===== config.mk =====
export PLATFORM = asap7
export DESIGN_NAME = mem_bus_arbiter_flat
export DESIGN_NICKNAME = d
export VERILOG_FILES = /design/src/rtl/mem_bus_arbiter_if.sv /design/src/rtl/mem_bus_arbiter.sv /design/src/flat_wrapper.sv
export SDC_FILE = /design/constraint.sdc
export NUM_CORES = 1
export LEC_CHECK = 0
export BUFFER_PORTS_ARGS = -buffer_cell BUFx2_ASAP7_75t_R
export CAP_MARGIN = 30
export CORE_AREA = 1.5 1.5 19.7 19.9
export CORNER = BC
export CTS_CLUSTER_SIZE = 14
export DETAILED_ROUTE_END_ITERATION = 16
export DIE_AREA = 0 0 21.2 21.4
export PLACE_DENSITY = 0.64
export SYNTH_ARGS = -nofsm -noshare
export SYNTH_HDL_FRONTEND = slang
export SYNTH_SLANG_ARGS = --single-unit

===== constraint.sdc =====
# times in ps, capacitances in fF
create_clock -name clock -period 480 [get_ports clock]
set_input_delay 0 -clock clock [delete_from_list [all_inputs] [get_ports clock]]
set_output_delay 0 -clock clock [all_outputs]
set_load 0.5 [all_outputs]

===== src/rtl/mem_bus_arbiter_if.sv =====
// One memory-style request/completion port: command/address/data travel
// toward memory, and response/tag/data_out travel back to the requester.
interface mem_bus_arbiter_if;
    logic [1:0]  command;
    logic [63:0] addr;
    logic [63:0] data;
    logic [3:0]  response;
    logic [3:0]  tag;
    logic [63:0] data_out;

    modport master (
        output command, addr, data,
        input  response, tag, data_out
    );

    modport slave (
        input  command, addr, data,
        output response, tag, data_out
    );
endinterface


===== src/rtl/mem_bus_arbiter.sv =====
// Shares the single memory port between the Dcache MSHR and the Icache,
// tracks which requester owns each outstanding load tag, and steers completions.
module mem_bus_arbiter #(
    parameter int NUM_TAGS     = 16,
    parameter int STARVE_LIMIT = 4
) (
    input  logic                    clock,
    input  logic                    reset,
    mem_bus_arbiter_if.slave        dcache,
    mem_bus_arbiter_if.slave        icache,
    mem_bus_arbiter_if.master       mem,
    output logic [4:0]              outstanding,
    output logic                    mem_idle,
    output logic                    spurious_tag
);

    localparam logic [1:0] BUS_NONE  = 2'd0;
    localparam logic [1:0] BUS_LOAD  = 2'd1;
    localparam logic [2:0] STARVE_MAX = 3'(STARVE_LIMIT);

    logic [NUM_TAGS-1:0] entry_valid;
    logic [NUM_TAGS-1:0] entry_owner;
    logic [2:0]          starve_cnt;

    logic d_req;
    logic i_req;
    logic d_wins;
    logic i_wins;
    logic alloc_load;
    logic entry_hit;

    // The Dcache normally has priority; once the Icache has been held off
    // long enough the counter hands it the port for one grant.
    always_comb begin
        d_req  = (dcache.command != BUS_NONE);
        i_req  = (icache.command != BUS_NONE);
        i_wins = i_req && (!d_req || (starve_cnt == STARVE_MAX));
        d_wins = d_req && !i_wins;

        mem.command     = BUS_NONE;
        mem.addr        = '0;
        mem.data        = '0;
        dcache.response = '0;
        icache.response = '0;

        if (i_wins) begin
            mem.command     = icache.command;
            mem.addr        = icache.addr;
            mem.data        = icache.data;
            icache.response = mem.response;
        end else if (d_wins) begin
            mem.command     = dcache.command;
            mem.addr        = dcache.addr;
            mem.data        = dcache.data;
            dcache.response = mem.response;
        end
    end

    // Completions are looked up in the registered table, so a tag that is
    // reissued this cycle still routes to its previous owner.
    always_comb begin
        alloc_load = (mem.command == BUS_LOAD) && (mem.response != 4'd0);
        entry_hit  = (mem.tag != 4'd0) && entry_valid[mem.tag];

        dcache.tag      = '0;
        dcache.data_out = '0;
        icache.tag      = '0;
        icache.data_out = '0;

        if (entry_hit) begin
            if (entry_owner[mem.tag]) begin
                icache.tag      = mem.tag;
                icache.data_out = mem.data_out;
            end else begin
                dcache.tag      = mem.tag;
                dcache.data_out = mem.data_out;
            end
        end

        mem_idle = (outstanding == 5'd0) && (mem.command == BUS_NONE);
    end

    // Clearing the completed entry before allocating lets a same-cycle
    // reissue of that tag leave the entry valid under its new owner.
    always_ff @(posedge clock or negedge reset) begin
        if (!reset) begin
            entry_valid  <= '0;
            entry_owner  <= '0;
            outstanding  <= '0;
            spurious_tag <= 1'b0;
            starve_cnt   <= '0;
        end else begin
            if (entry_hit) begin
                entry_valid[mem.tag] <= 1'b0;
            end
            if (alloc_load) begin
                entry_valid[mem.response] <= 1'b1;
                entry_owner[mem.response] <= i_wins;
            end

            case ({alloc_load, entry_hit})
                2'b10:   outstanding <= outstanding + 5'd1;
                2'b01:   outstanding <= outstanding - 5'd1;
                default: outstanding <= outstanding;
            endcase

            if ((mem.tag != 4'd0) && !entry_hit) begin
                spurious_tag <= 1'b1;
            end

            if (i_req && !(i_wins && (mem.response != 4'd0))) begin
                if (starve_cnt != STARVE_MAX) begin
                    starve_cnt <= starve_cnt + 3'd1;
                end
            end else begin
                starve_cnt <= '0;
            end
        end
    end

endmodule

===== src/flat_wrapper.sv =====
// flat-port wrapper written by rule: the top's interface ports become plain ports
module mem_bus_arbiter_flat 
#(
    parameter int NUM_TAGS     = 16,
    parameter int STARVE_LIMIT = 4
)
  (clock, reset, outstanding, mem_idle, spurious_tag, dcache_command, dcache_addr, dcache_data, dcache_response, dcache_tag, dcache_data_out, icache_command, icache_addr, icache_data, icache_response, icache_tag, icache_data_out, mem_command, mem_addr, mem_data, mem_response, mem_tag, mem_data_out);
  mem_bus_arbiter_if dcache_i ();
  mem_bus_arbiter_if icache_i ();
  mem_bus_arbiter_if mem_i ();
  input  logic clock;
  input  logic reset;
  output logic [4:0] outstanding;
  output logic mem_idle;
  output logic spurious_tag;
  input wire logic [$bits(dcache_i.command)-1:0] dcache_command;
  input wire logic [$bits(dcache_i.addr)-1:0] dcache_addr;
  input wire logic [$bits(dcache_i.data)-1:0] dcache_data;
  output wire logic [$bits(dcache_i.response)-1:0] dcache_response;
  output wire logic [$bits(dcache_i.tag)-1:0] dcache_tag;
  output wire logic [$bits(dcache_i.data_out)-1:0] dcache_data_out;
  input wire logic [$bits(icache_i.command)-1:0] icache_command;
  input wire logic [$bits(icache_i.addr)-1:0] icache_addr;
  input wire logic [$bits(icache_i.data)-1:0] icache_data;
  output wire logic [$bits(icache_i.response)-1:0] icache_response;
  output wire logic [$bits(icache_i.tag)-1:0] icache_tag;
  output wire logic [$bits(icache_i.data_out)-1:0] icache_data_out;
  output wire logic [$bits(mem_i.command)-1:0] mem_command;
  output wire logic [$bits(mem_i.addr)-1:0] mem_addr;
  output wire logic [$bits(mem_i.data)-1:0] mem_data;
  input wire logic [$bits(mem_i.response)-1:0] mem_response;
  input wire logic [$bits(mem_i.tag)-1:0] mem_tag;
  input wire logic [$bits(mem_i.data_out)-1:0] mem_data_out;
  assign dcache_i.command = dcache_command;
  assign dcache_i.addr = dcache_addr;
  assign dcache_i.data = dcache_data;
  assign dcache_response = dcache_i.response;
  assign dcache_tag = dcache_i.tag;
  assign dcache_data_out = dcache_i.data_out;
  assign icache_i.command = icache_command;
  assign icache_i.addr = icache_addr;
  assign icache_i.data = icache_data;
  assign icache_response = icache_i.response;
  assign icache_tag = icache_i.tag;
  assign icache_data_out = icache_i.data_out;
  assign mem_command = mem_i.command;
  assign mem_addr = mem_i.addr;
  assign mem_data = mem_i.data;
  assign mem_i.response = mem_response;
  assign mem_i.tag = mem_tag;
  assign mem_i.data_out = mem_data_out;
  mem_bus_arbiter #(.NUM_TAGS(NUM_TAGS), .STARVE_LIMIT(STARVE_LIMIT)) u_core (.clock(clock), .reset(reset), .dcache(dcache_i), .icache(icache_i), .mem(mem_i), .outstanding(outstanding), .mem_idle(mem_idle), .spurious_tag(spurious_tag));
endmodule

# Yosys cells after proc, flatten, opt, wreduce, memory -nomap -nowiden
# Index checks and enable logic that the tools add are counted.
[classes]
muxes = 31
addsub = 3
n_eq_ne = 6
reduce_logical = 22
magnitude_cmp = 4
bitwise = 3
[ops]
columns = ["op", "count"]
rows = [
  ["$mux W64", 8],
  ["$mux W16", 2],
  ["$mux W4", 7],
  ["$and A16 B16 Y16", 1],
  ["$bwmux W16", 1],
  ["$not A16 Y16", 1],
  ["$or A16 B16 Y16", 1],
  ["$logic_and A1 B1 Y1", 10],
  ["$lt A4 B5 Y1 const B", 2],
  ["$pmux W5 S2", 1],
  ["$bmux W1 S4", 2],
  ["$demux W1 S4", 2],
  ["$ge A4 B1 Y1 const B", 2],
  ["$reduce_bool A4 Y1", 2],
  ["$mux W3", 2],
  ["$reduce_bool A2 Y1", 3],
  ["$add A5 B1 Y5 const B", 1],
  ["$logic_not A5 Y1", 1],
  ["$sub A5 B1 Y5 const B", 1],
  ["$eq A2 B1 Y1 const B", 2],
  ["$logic_not A1 Y1", 4],
  ["$mux W1", 4],
  ["$mux W2", 2],
  ["$add A3 B1 Y3 const B", 1],
  ["other kinds (6)", 6],
]
[totals]
out_inout_bits = 281
word_cells = 74
register_bits = 41
in_bits = 334

# Longest topological paths before layout
# Gate-level depths: netlist of run 1.
[depth]
depth_word = 12
mapped_depth = 13
mapped_depth_nobuf = 11

# Worst setup path after synthesis of run 1
# No wires, ideal clock.
[synth_timing]
kind = "register to register"
startpoint = "register u_core.entry_valid[7]"
endpoint = "register u_core.outstanding[4]"
slack_ps = 194.8
stages_incl_launch_ff = 13
path_buffers = 1
t_arrival_ps = 270.3
setup_time_ps = 14.9
synth_period_minus_slack_ps = 285.2
cell_sequence = "DFFASRHQNx1 > NAND2x1 > OA211x2 > OA21x2 > NOR3x1 > BUFx2 > NAND2x1 > AND2x2 > FAx1 > INVx1 > AND5x1 > AND4x1 > AO221x1"
[synth_via]
elab_chain_cells = 5
word_cells_on_any_way = 7
classes_between = "eq/ne (2); mux (3); reduce/logical (2)"
[synth_rtl]
columns = ["item", "line", "source"]
rows = [
  ["from (decl)", "mem_bus_arbiter.sv:21", "logic [NUM_TAGS-1:0] entry_valid;"],
  ["from (signal assigned)", "mem_bus_arbiter.sv:87", "entry_valid <= '0;"],
  ["from (signal, indexed assignment)", "mem_bus_arbiter.sv:94", "entry_valid[mem.tag] <= 1'b0;"],
  ["from (signal, indexed assignment)", "mem_bus_arbiter.sv:97", "entry_valid[mem.response] <= 1'b1;"],
  ["$bmux W1 S4 (*)", "mem_bus_arbiter.sv:63", "entry_hit = (mem.tag != 4'd0) && entry_valid[mem.tag];"],
  ["$mux W1 (implied by the code) (*)", "mem_bus_arbiter.sv:63", ""],
  ["$logic_and A1 B1 Y1 (*)", "mem_bus_arbiter.sv:63", ""],
  ["$eq A2 B1 Y1 / $eq A2 B2 Y1 (equally long branches)", "mem_bus_arbiter.sv:101", "case ({alloc_load, entry_hit})"],
  ["$pmux W5 S2 / $reduce_bool A2 Y1 (equally long branches)", "--", ""],
  ["to (signal assigned)", "mem_bus_arbiter.sv:102", "2'b10: outstanding <= outstanding + 5'd1;"],
  ["to (signal assigned)", "mem_bus_arbiter.sv:103", "2'b01: outstanding <= outstanding - 5'd1;"],
  ["to (signal assigned)", "mem_bus_arbiter.sv:104", "default: outstanding <= outstanding;"],
  ["to (decl)", "mem_bus_arbiter.sv:12", "output logic [4:0] outstanding,"],
]
# Mark *: on every way between the ends. The rest lies on a longest branch, timed or not. The select of a mux whose other input is x is not followed.
# A chain may end at the register's enable or synchronous reset.

# Worst setup path in the final report of run 1
[layout_timing]
startpoint = "register u_core.starve_cnt[2]"
endpoint = "output port mem_data[57]"
[layout_via]
elab_chain_cells = 7
[layout_rtl]
columns = ["item", "line", "source"]
rows = [
  ["from (decl)", "mem_bus_arbiter.sv:23", "logic [2:0] starve_cnt;"],
  ["from (signal assigned)", "mem_bus_arbiter.sv:113", "starve_cnt <= starve_cnt + 3'd1;"],
  ["$eq A3 B3 Y1 (*)", "mem_bus_arbiter.sv:37", "i_wins = i_req && (!d_req || (starve_cnt == STARVE_MAX));"],
  ["$logic_or A1 B1 Y1 (*)", "mem_bus_arbiter.sv:37", ""],
  ["$logic_and A1 B1 Y1 (*)", "mem_bus_arbiter.sv:37", ""],
  ["$logic_not A1 Y1", "mem_bus_arbiter.sv:38", "d_wins = d_req && !i_wins;"],
  ["$logic_and A1 B1 Y1", "mem_bus_arbiter.sv:38", ""],
  ["$mux W64", "mem_bus_arbiter.sv:51", "end else if (d_wins) begin"],
  ["$mux W64 (*)", "mem_bus_arbiter.sv:46", "if (i_wins) begin"],
  ["to (decl)", "flat_wrapper.sv:30", "output wire logic [$bits(mem_i.data)-1:0] mem_data;"],
]
# Mark *: on every way between the ends. The rest lies on a longest branch, timed or not.

==> impl_results.md, run 1 <==
- Drt wl/cell: 3.12 um
- Fin crit share: 0.725
- Largest net degree at the start of global routing: 88
- Avg Vias per Cell: 6.69
- Worst-path maximum fanout: 87
- Grt total ovfl: 0
- Post-CTS sizing: 0
- GPL Wtd Cong: 0.641
- Seq/Total Area, Yosys: 0.200
- Share of cells above drive strength 1: 0.675
- Critical path arrival: 348 ps
- Final WS setup: 132 ps
- R2r worst-path depth: 11
- Pwr Density: 7190 nW/um^2
- Vias in the first global route: 8474
- Static leakage: 69.4 nW
- M4 WL post-DR: 856 um
- Worst Tran Pin Value: 163 ps
- Top delay family on crit path: compound AO/OA/AOI/OAI gates
- Final Hold Fails: 0
- Crit Reg-Reg Endpoint: u_core.outstanding[4]
- Final setup violation count: 0
- Final Skew: 3.12 ps
- Hold Buf Count CTS: 13
- Mapped Cells: 613
- Final #Nets: 1564
- Die area: 454 um^2
- Antenna Cells: 0
- Slowest library cell on the worst path: DFFASRHQNx1
- Mean Syn Cell Area: 0.121 um^2
- Die Ht: 21.4 um
- Postcts setup bufs: 0
- Max-slew headroom at the worst pin: 0.491
- Clock root cell: BUFx4
- Worst VDD drop: 0.00231 V
- Htree depth: 2
- Most frequent cells in the layout: 627 x BUFx2, 129 x AO22x1, 128 x AND2x2, 39 x DFFASRHQNx1, 39 x TIEHIx1
- Leading cell type in the layout, fill and taps excluded: BUFx2
- Row count: 67
- Hold Crit Class: input port to async pin
- Slowest stage delay, CP: 56 ps
- Async set-or-reset flop fraction in the synthesized netlist: 1.00
- Initial DRC count: 193
- DRC errors left: 0
- Max Root-Sink Buffers: 2
- CP Buf/Inv Count: 3
- Yosys cell types: 32
- Final min period: 348 ps
- Ys flop type: DFFASRHQNx1
- Final non-filler cell total: 1364
- Clk slew on worst S/H paths: 19 ps
- Core area: 328 um^2
- Pwr Total: 0.873 mW
- Gr usage total: 0.106
- Synth warn: 1
- Crit. End Element: primary output
- First-pass iteration count of the detailed router: 4
- R2r setup slk: 172 ps
- Dpl hpwl: 3810 um
- # IOs: 615
- RSZ-0062 raised after global routing: no
- Layout area overhead: 64.0%
- Total CTS buffers: 5
- Final hold slack: 1.31 ps
- CTS tree: built
- WL final: 4250 um
- R2r startpoint: u_core.entry_valid[7]
- Register bit total from synthesis: 39
- Post-Syn Area: 74.0 um^2
- Dpl cells: 1342
- I/O Buffers: 614
- Post-route setup TNS: 0 ps
- Remaining antenna violation count: 0
- Required time of the critical path: 480 ps
- Maxcap violations: 0
- Critical-path cell list: INVx1, AO32x1, OAI21x1, OA21x2, BUFx6f, AO22x1, BUFx2
- Die Span X: 21.2 um
- M2 Wirelength: 1330 um
- Starting density of the core: 0.225
- Status: finished, final reports clean
- Slew Limit Fails: 0
- M3 Routed Length: 1720 um
- Upper clock frequency limit: 2.87 GHz
- Kind of critical path: register to primary output
- Startpoint types: register
- Worst-Skew Late Latency: 43 ps
- Clock tree sinks: 39
- Filler cell count: 1724
- First-pass GRT wire length: 5790 um
- Setup Slack @ Placement: 159 ps
- Routed vias: 9130
-- cells in the mapped netlist, drive strengths merged (6+ instances only) --
cell type  count  share of area
AND2         158           0.21
OR4            8          0.011
AOI21          8          0.013
AND3          12          0.014
DFFASRHQN     39           0.20
OA211         12          0.019
OR3            9          0.011
AO221          7          0.014
OR5            6         0.0095
INV           37          0.022
AND4           7         0.0097
BUF           60          0.075
AND5           7          0.011
OA21          10          0.014
NAND2         37          0.044
AO21          26          0.031
AO22         129           0.23
NOR2          14          0.017
OAI21         10          0.016
-- through the flow --
stage | util | cell area (um^2)
2_1_floorplan | - | 75.7
3_3_place_gp | 0.363 | 119
3_5_place_dp | 0.363 | 119
4_1_cts | 0.369 | 121
5_1_grt | 0.370 | 121
6_report | 0.370 | 121
-- worst min-delay path: stages --
cell,delay [ps]
BUFx2,10
BUFx2,12
BUFx2,52
-- worst max path at each step --
| stage | from | to | slack [ps] | cells after the start |
|---|---|---|---|---|
| CTS | u_core.starve_cnt[2] | mem_addr[32] | 140 | 7 |
| floorplan | u_core.entry_valid[7] | u_core.outstanding[4] | 195 | 12 |
| global placement | mem_tag[1] | u_core.outstanding[4] | 161 | 12 |
| detailed placement | mem_tag[1] | u_core.outstanding[4] | 159 | 12 |
| global route | u_core.starve_cnt[2] | mem_addr[30] | 122 | 7 |
| finish | u_core.starve_cnt[2] | mem_data[57] | 132 | 7 |
-- flip-flops by register name (all words and copies together) (netlist names) --
name,cells
u_core.entry_owner,15
u_core.entry_valid,15
u_core.outstanding,5
u_core.spurious_tag,1
u_core.starve_cnt,3
-- logic make-up (layout without fill, tap and decap cells) --
group | Yosys count | after routing | synth area share
xor+xnor | 1 | 1 | 0.00217
other cells | 1 | 39 | 0.000591
simple gates | 264 | 264 | 0.345
compound gates | 210 | 210 | 0.353
fa+ha+maj | 1 | 1 | 0.00276
buf+inv | 97 | 676 | 0.0973
flops | 39 | 39 | 0.200
-- cell type report --
cell class                      instances  area, um^2  area share
Clock inverter                          1      0.0729    0.000601
Multi-Input combinational cell        476        52.0       0.428
Tap cell                              134        3.91      0.0322
Tie cell                               39        1.71      0.0141
Clock buffer                            7       0.919     0.00757
Sequential cell                        39        14.8       0.122
Timing Repair Buffer                  631        46.4       0.382
Inverter                               37        1.62      0.0133
-- routing by layer --
layer / track usage / vias up
M2: 0.192 / 4477
M6: 0 / 0
M5: 0.0430 / 2
M3: 0.192 / 977
M4: 0.0968 / 274
M1: - / 3400
M7: 0 / -
-- report_power, final --
group	switching [mW]	internal (mW)
logic	0.250	0.327
registers	0.0391	0.164
clock network	0.0428	0.0494
Note: power is estimated with default switching activity, not from simulation.
==> run 2, diff against run 1 <==
--- a/config.mk
+++ b/config.mk
@@ -7,12 +7,12 @@
 export LEC_CHECK = 0
 export BUFFER_PORTS_ARGS = -buffer_cell BUFx2_ASAP7_75t_R
 export CAP_MARGIN = 30
-export CORE_AREA = 1.5 1.5 19.7 19.9
+export CORE_AREA = 1.5 1.5 19.3 19.5
 export CORNER = BC
 export CTS_CLUSTER_SIZE = 14
 export DETAILED_ROUTE_END_ITERATION = 16
-export DIE_AREA = 0 0 21.2 21.4
-export PLACE_DENSITY = 0.64
+export DIE_AREA = 0 0 20.8 21
+export PLACE_DENSITY = 0.66
 export SYNTH_ARGS = -nofsm -noshare
 export SYNTH_HDL_FRONTEND = slang
 export SYNTH_SLANG_ARGS = --single-unit
==> constraint.sdc (replaced) <==
# times in ps, capacitances in fF
create_clock -name clock -period 330 [get_ports clock]
set_input_delay 0 -clock clock [delete_from_list [all_inputs] [get_ports clock]]
set_output_delay 0 -clock clock [all_outputs]
set_load 0.5 [all_outputs]
==> run 2 against run 1 <==
Compared with the run above:
- clock skew down 0.16 ps
- cell count increased by 0.37%
- global-route usage up 0.92 points
- worst setup slack worse by 100 ps
- register-to-register slack worse by 140 ps
- total power up 46%
- via count increased by 3.6%
- die area down 3.7%
- critical endpoint is now icache_data_out[27]
==> impl_results.md, run 2 (synthesis gave the netlist of run 1 again) <==
- First-pass iteration count of the detailed router: 4
- Grt total ovfl: 0
- Final setup violation count: 0
- Worst-path maximum fanout: 21
- Gr usage total: 0.115
- Layout area overhead: 64.6%
- Fin crit share: 0.916
- Core area: 317 um^2
- Post-CTS sizing: 0
- Critical-path cell list: NAND2x1, OA211x2, AO21x1, AO22x1, OA21x2, BUFx3, AND2x2, BUFx2
- Kind of critical path: register to primary output
- Startpoint types: register
- Hold Crit Class: input port to async pin
- Setup Slack @ Placement: 35.9 ps
- DRC errors left: 0
- First-pass GRT wire length: 5960 um
- Final std cell area, no fill: 122 um^2
- Upper clock frequency limit: 3.31 GHz
- Max Root-Sink Buffers: 2
- Final WS setup: 27.8 ps
- Largest net degree at the start of global routing: 68
- Starting density of the core: 0.234
- Static leakage: 69.9 nW
- Die area: 437 um^2
- I/O Buffers: 614
- Initial DRC count: 173
- Most frequent cells in the layout: 626 x BUFx2, 129 x AO22x1, 128 x AND2x2, 39 x DFFASRHQNx1, 39 x TIEHIx1
- Slowest library cell on the worst path: DFFASRHQNx1
- R2r startpoint: u_core.starve_cnt[1]
- Worst-Skew Late Latency: 42 ps
- Final min period: 302 ps
- Max-slew headroom at the worst pin: 0.577
- Total CTS buffers: 5
- Share of cells above drive strength 1: 0.677
- Largest regs: u_core.entry_owner: 15 flops, u_core.entry_valid: 15 flops, u_core.outstanding: 5 flops
- Slowest stage delay, CP: 46 ps
- Crit. End Element: primary output
- Antenna Cells: 0
- Dpl hpwl: 4030 um
- Clock tree sinks: 39
- Die Span X: 20.8 um
- Final Skew: 2.96 ps
- Final #Nets: 1571
- Vias in the first global route: 8626
- Clk slew on worst S/H paths: 18 ps
- WP depth: 8
- GPL Wtd Cong: 0.698
- Htree depth: 2
- Pwr Density: 10500 nW/um^2
- Status: finished, final reports clean
- Top delay family on crit path: compound AO/OA/AOI/OAI gates
- RSZ-0062 raised after global routing: no
- Routed vias: 9459
- Leading cell type in the layout, fill and taps excluded: BUFx2
- Critical path arrival: 302 ps
- Post-route setup TNS: 0 ps
- Crit path launch: u_core.entry_valid[15]
- Remaining antenna violation count: 0
- Crit Reg-Reg Endpoint: u_core.outstanding[4]
- Worst VDD drop: 0.00275 V
- Slew Limit Fails: 0
- # IOs: 615
- R2r setup slk: 28 ps
- CP Buf/Inv Count: 2
- Drt wl/cell: 3.26 um
- Maxcap violations: 0
- CTS tree: built
- Avg Vias per Cell: 6.91
- Row count: 66
- Final Hold Fails: 0
- R2r worst-path depth: 10
- Crit path capture: icache_data_out[27]
- Die Ht: 21 um
- Clock root cell: BUFx4
- WL final: 4460 um
- Post-DP Area: 120 um^2
- Required time of the critical path: 330 ps
- Worst Tran Pin Value: 135 ps
run 2: changes by cell type in the layout (fill, tap and decap cells not counted):
cell	before	now
BUFx2	627	626
BUFx12	1	0
BUFx16f	1	0
BUFx6f	2	4
BUFx3	1	9
INVx3	1	0
BUFx8	1	2
run 2: tightest hold or removal path: stages:
cell and delay [ps]:
BUFx2 10, BUFx2 11, BUFx2 50
run 2: final cells by class:
type / instances / area (um^2)
fill: 1699 / 195
tap: 132 / 3.85
timing repair buffer: 638 / 46.9
inverter: 37 / 1.62
multi-input combinational: 476 / 52.0
clock buffer: 8 / 0.933
sequential: 39 / 14.8
tie: 39 / 1.71
run 2: worst min path at each step:
stage | start | to | slack [ps] | cells past startpoint
6_report | reset | u_core.entry_owner[12] | 0.5 | 3
4_1_cts | mem_tag[2] | u_core.entry_valid[3] | 0.3 | 4
2_1_floorplan | reset | u_core.entry_owner[10] | -17 | 0
5_1_grt | mem_tag[3] | u_core.entry_valid[8] | 1 | 4
3_3_place_gp | reset | u_core.entry_owner[12] | 29 | 1
3_5_place_dp | reset | u_core.entry_owner[12] | 29 | 1
run 2: where the power goes:
| part | internal [mW] | switching (mW) |
|---|---|---|
| logic | 0.476 | 0.375 |
| registers | 0.239 | 0.0581 |
| clock network | 0.0673 | 0.0590 |
run 2: what timing repair did:
| action | 4_1_cts | 5_1_grt |
|---|---|---|
| endpoints found under the setup margin | 0 | 0 |
| hold buffers | 11 | 0 |
| hold endpoints to repair | 50 | 0 |
| setup buffers | 0 | 0 |
run 2: per-layer routing:
layer	routed length, um	part of all wire	global-route usage
M7	0	0	0
M6	0	0	0
M5	369	0.083	0.0486
M4	851	0.19	0.0939
M3	1830	0.41	0.213
M2	1400	0.31	0.213
run 2: metrics by stage:
step	hold slack (ps)	util	instances	power [mW]
after global placement	28.8	0.379	1350	1.15
final	0.521	0.385	1369	1.27
after global routing	1.08	0.385	1369	1.33
after detailed placement	28.7	0.379	1350	1.15
after CTS	0.273	0.385	1369	1.28
after floorplan	-16.9	-	651	0.802
==> run 3, diff against run 2 <==
--- a/config.mk
+++ b/config.mk
@@ -7,12 +7,12 @@
 export LEC_CHECK = 0
 export BUFFER_PORTS_ARGS = -buffer_cell BUFx2_ASAP7_75t_R
 export CAP_MARGIN = 30
-export CORE_AREA = 1.5 1.5 19.3 19.5
+export CORE_AREA = 1.5 1.5 19.5 19.7
 export CORNER = BC
 export CTS_CLUSTER_SIZE = 14
 export DETAILED_ROUTE_END_ITERATION = 16
-export DIE_AREA = 0 0 20.8 21
-export PLACE_DENSITY = 0.66
+export DIE_AREA = 0 0 21 21.2
+export PLACE_DENSITY = 0.67
 export SYNTH_ARGS = -nofsm -noshare
 export SYNTH_HDL_FRONTEND = slang
 export SYNTH_SLANG_ARGS = --single-unit
==> constraint.sdc (replaced) <==
# times in ps, capacitances in fF
create_clock -name clock -period 265 [get_ports clock]
set_input_delay 0 -clock clock [delete_from_list [all_inputs] [get_ports clock]]
set_output_delay 0 -clock clock [all_outputs]
set_load 0.5 [all_outputs]
==> run 3 against run 2 <==
Compared with the run above:
- the flow now finishes with violations (negative setup slack)
- critical path depth is the same
- hold slack gained 0.46 ps
- worst setup slack lost 31 ps
- clock power grew 6%
- clock-buffer cell count shrank 2
- sequential share of layout area shrank 0.45 points
- combinational power grew 34%
- final area grew 3.8%
- largest power group unchanged
- global-route usage shrank 0.41 points
- highest routed layer unchanged
==> impl_results.md, run 3 (synthesis gave the netlist of run 1 again) <==
- First-pass GRT wire length: 5930 um
- WL final: 4370 um
- GPL Wtd Cong: 0.682
- Leading cell type in the layout, fill and taps excluded: BUFx2
- Final min period: 268 ps
- Core area: 320 um^2
- Crit Reg-Reg Endpoint: u_core.outstanding[4]
- Htree depth: 2
- Maxcap violations: 0
- Worst-Skew Late Latency: 42 ps
- Share of cells above drive strength 1: 0.689
- Final hold slack: 0.977 ps
- Remaining antenna violation count: 0
- Hold Crit Class: input port to async pin
- Largest net degree at the start of global routing: 56
- Pwr Total: 1.64 mW
- Slowest stage delay, CP: 48 ps
- CTS tree: built
- M3 Routed Length: 1940 um
- Routed vias: 9411
- Max Root-Sink Buffers: 2
- Die Span X: 21 um
- Startpoint types: register
- M2 Wirelength: 1280 um
- Initial DRC count: 216
- Drt wl/cell: 3.11 um
- Failing checks: negative setup slack
- Most frequent cells in the layout: 617 x BUFx2, 126 x AO22x1, 119 x AND2x2
- Upper clock frequency limit: 3.72 GHz
- Worst VDD drop: 0.00317 V
- Final #Nets: 1605
- Crit. End Element: primary output
- RSZ-0062 raised after global routing: yes
- Final WS setup: -3.47 ps
- Multi-input gate area: 52.7 um^2
- Status: finished with violations
- Final Skew: 2.50 ps
- DRC errors left: 0
- Final Hold Fails: 0
- Required time of the critical path: 265 ps
- Vias in the first global route: 8805
- R2r startpoint: u_core.entry_valid[11]
- Starting density of the core: 0.231
- Clock tree sinks: 39
- Slew Limit Fails: 0
- Final setup violation count: 15
- Kind of critical path: register to primary output
- Static leakage: 74.9 nW
- Filler cell count: 1702
- Die Ht: 21.2 um
- Critical-path cell list: NAND2x1, OA211x2, OA33x2, OA211x2, OA21x2, BUFx12f, AND2x2, BUFx2
- Setup Slack @ Placement: 9.41 ps
- R2r setup slk: 9 ps
- Clock root cell: BUFx4
- Antenna Cells: 0
- # IOs: 615
- Max-slew headroom at the worst pin: 0.592
- Total CTS buffers: 5
- Worst-path maximum fanout: 35
- Die area: 445 um^2
- Row count: 66
- M4 WL post-DR: 854 um
- Layout area overhead: 70.9%
- Slowest library cell on the worst path: DFFASRHQNx1
- Pwr Density: 12900 nW/um^2
- Dpl hpwl: 3960 um
- Fin crit share: 1.01
- First-pass iteration count of the detailed router: 4
- Grt total ovfl: 0
- R2r worst-path depth: 12
- FF+latch area: 14.8 um^2
- Worst Tran Pin Value: 130 ps
- Largest regs: u_core.entry_owner: 15 flops, u_core.entry_valid: 15 flops, u_core.outstanding: 5 flops
- Clk slew on worst S/H paths: 18 ps
- Most frequent CP cell: OA211x2
- I/O Buffers: 614
- Gr usage total: 0.111
- Avg Vias per Cell: 6.71
- Critical path arrival: 268 ps
run 3: changes by cell type in the layout (fill, tap and decap cells not counted), sizes merged:
cell  before  now
INV       37   39
BUF      646  678
run 3: per-stage QoR:
stage	TNS [ps]	util	cell area (um^2)	instances
floorplan	-9.44	-	75.9	651
global placement	0	0.383	123	1375
detailed placement	0	0.383	123	1375
CTS	-0.0463	0.390	125	1399
global route	-918	0.395	126	1403
finish	-21.3	0.395	126	1403
run 3: report_power, final:
group / leakage, nW / switching, mW / internal [mW]
Combinational: 69.9 / 0.488 / 0.657
Clock: 0.522 / 0.0790 / 0.0541
Sequential: 4.47 / 0.0624 / 0.297
run 3: how the worst max path moves through the flow:
| stage | from | endpoint | slack [ps] | depth (start not counted) |
|---|---|---|---|---|
| 5_1_grt | u_core.entry_owner[11] | icache_data_out[5] | -12 | 8 |
| 2_1_floorplan | u_core.entry_valid[7] | u_core.outstanding[4] | -9 | 12 |
| 4_1_cts | u_core.entry_owner[10] | dcache_data_out[52] | -0.05 | 9 |
| 3_5_place_dp | mem_tag[1] | u_core.outstanding[4] | 9 | 13 |
| 3_3_place_gp | mem_tag[1] | u_core.outstanding[4] | 13 | 13 |
| 6_report | u_core.entry_owner[10] | icache_data_out[5] | -3 | 8 |
run 3: repair_timing:
| item | in CTS | in global routing |
|---|---|---|
| gates resized for setup | 6 | 33 |
| hold buffers | 10 | 0 |
| hold endpoints to repair | 51 | 0 |
| pin swaps | 1 | 3 |
| cloned | 0 | 0 |
| setup endpoints to repair | 135 | 202 |
| setup buffers | 6 | 4 |
run 3: metal layers:
layer	part of all wire	track usage	up-vias
M1	-	-	3482
M2	0.29	0.196	4648
M3	0.44	0.219	1009
M4	0.20	0.0870	272
M5	0.068	0.0433	0
M6	0	0	0
M7	0	0	-
run 3: final cells by class:
cell class	instances	share of cell area
Clock inverter	2	0.00115
Sequential cell	39	0.117
Multi-Input combinational cell	476	0.416
Clock buffer	6	0.00461
Timing Repair Buffer	672	0.404
Tap cell	132	0.0304
Tie cell	39	0.0135
Inverter	37	0.0128
run 3: critical path: cells and delay by family, from the launching register on:
kind            cells  cell delay, ps
flops               1              48
simple gates        2              29
compound gates      4             106
buf+inv             2              31
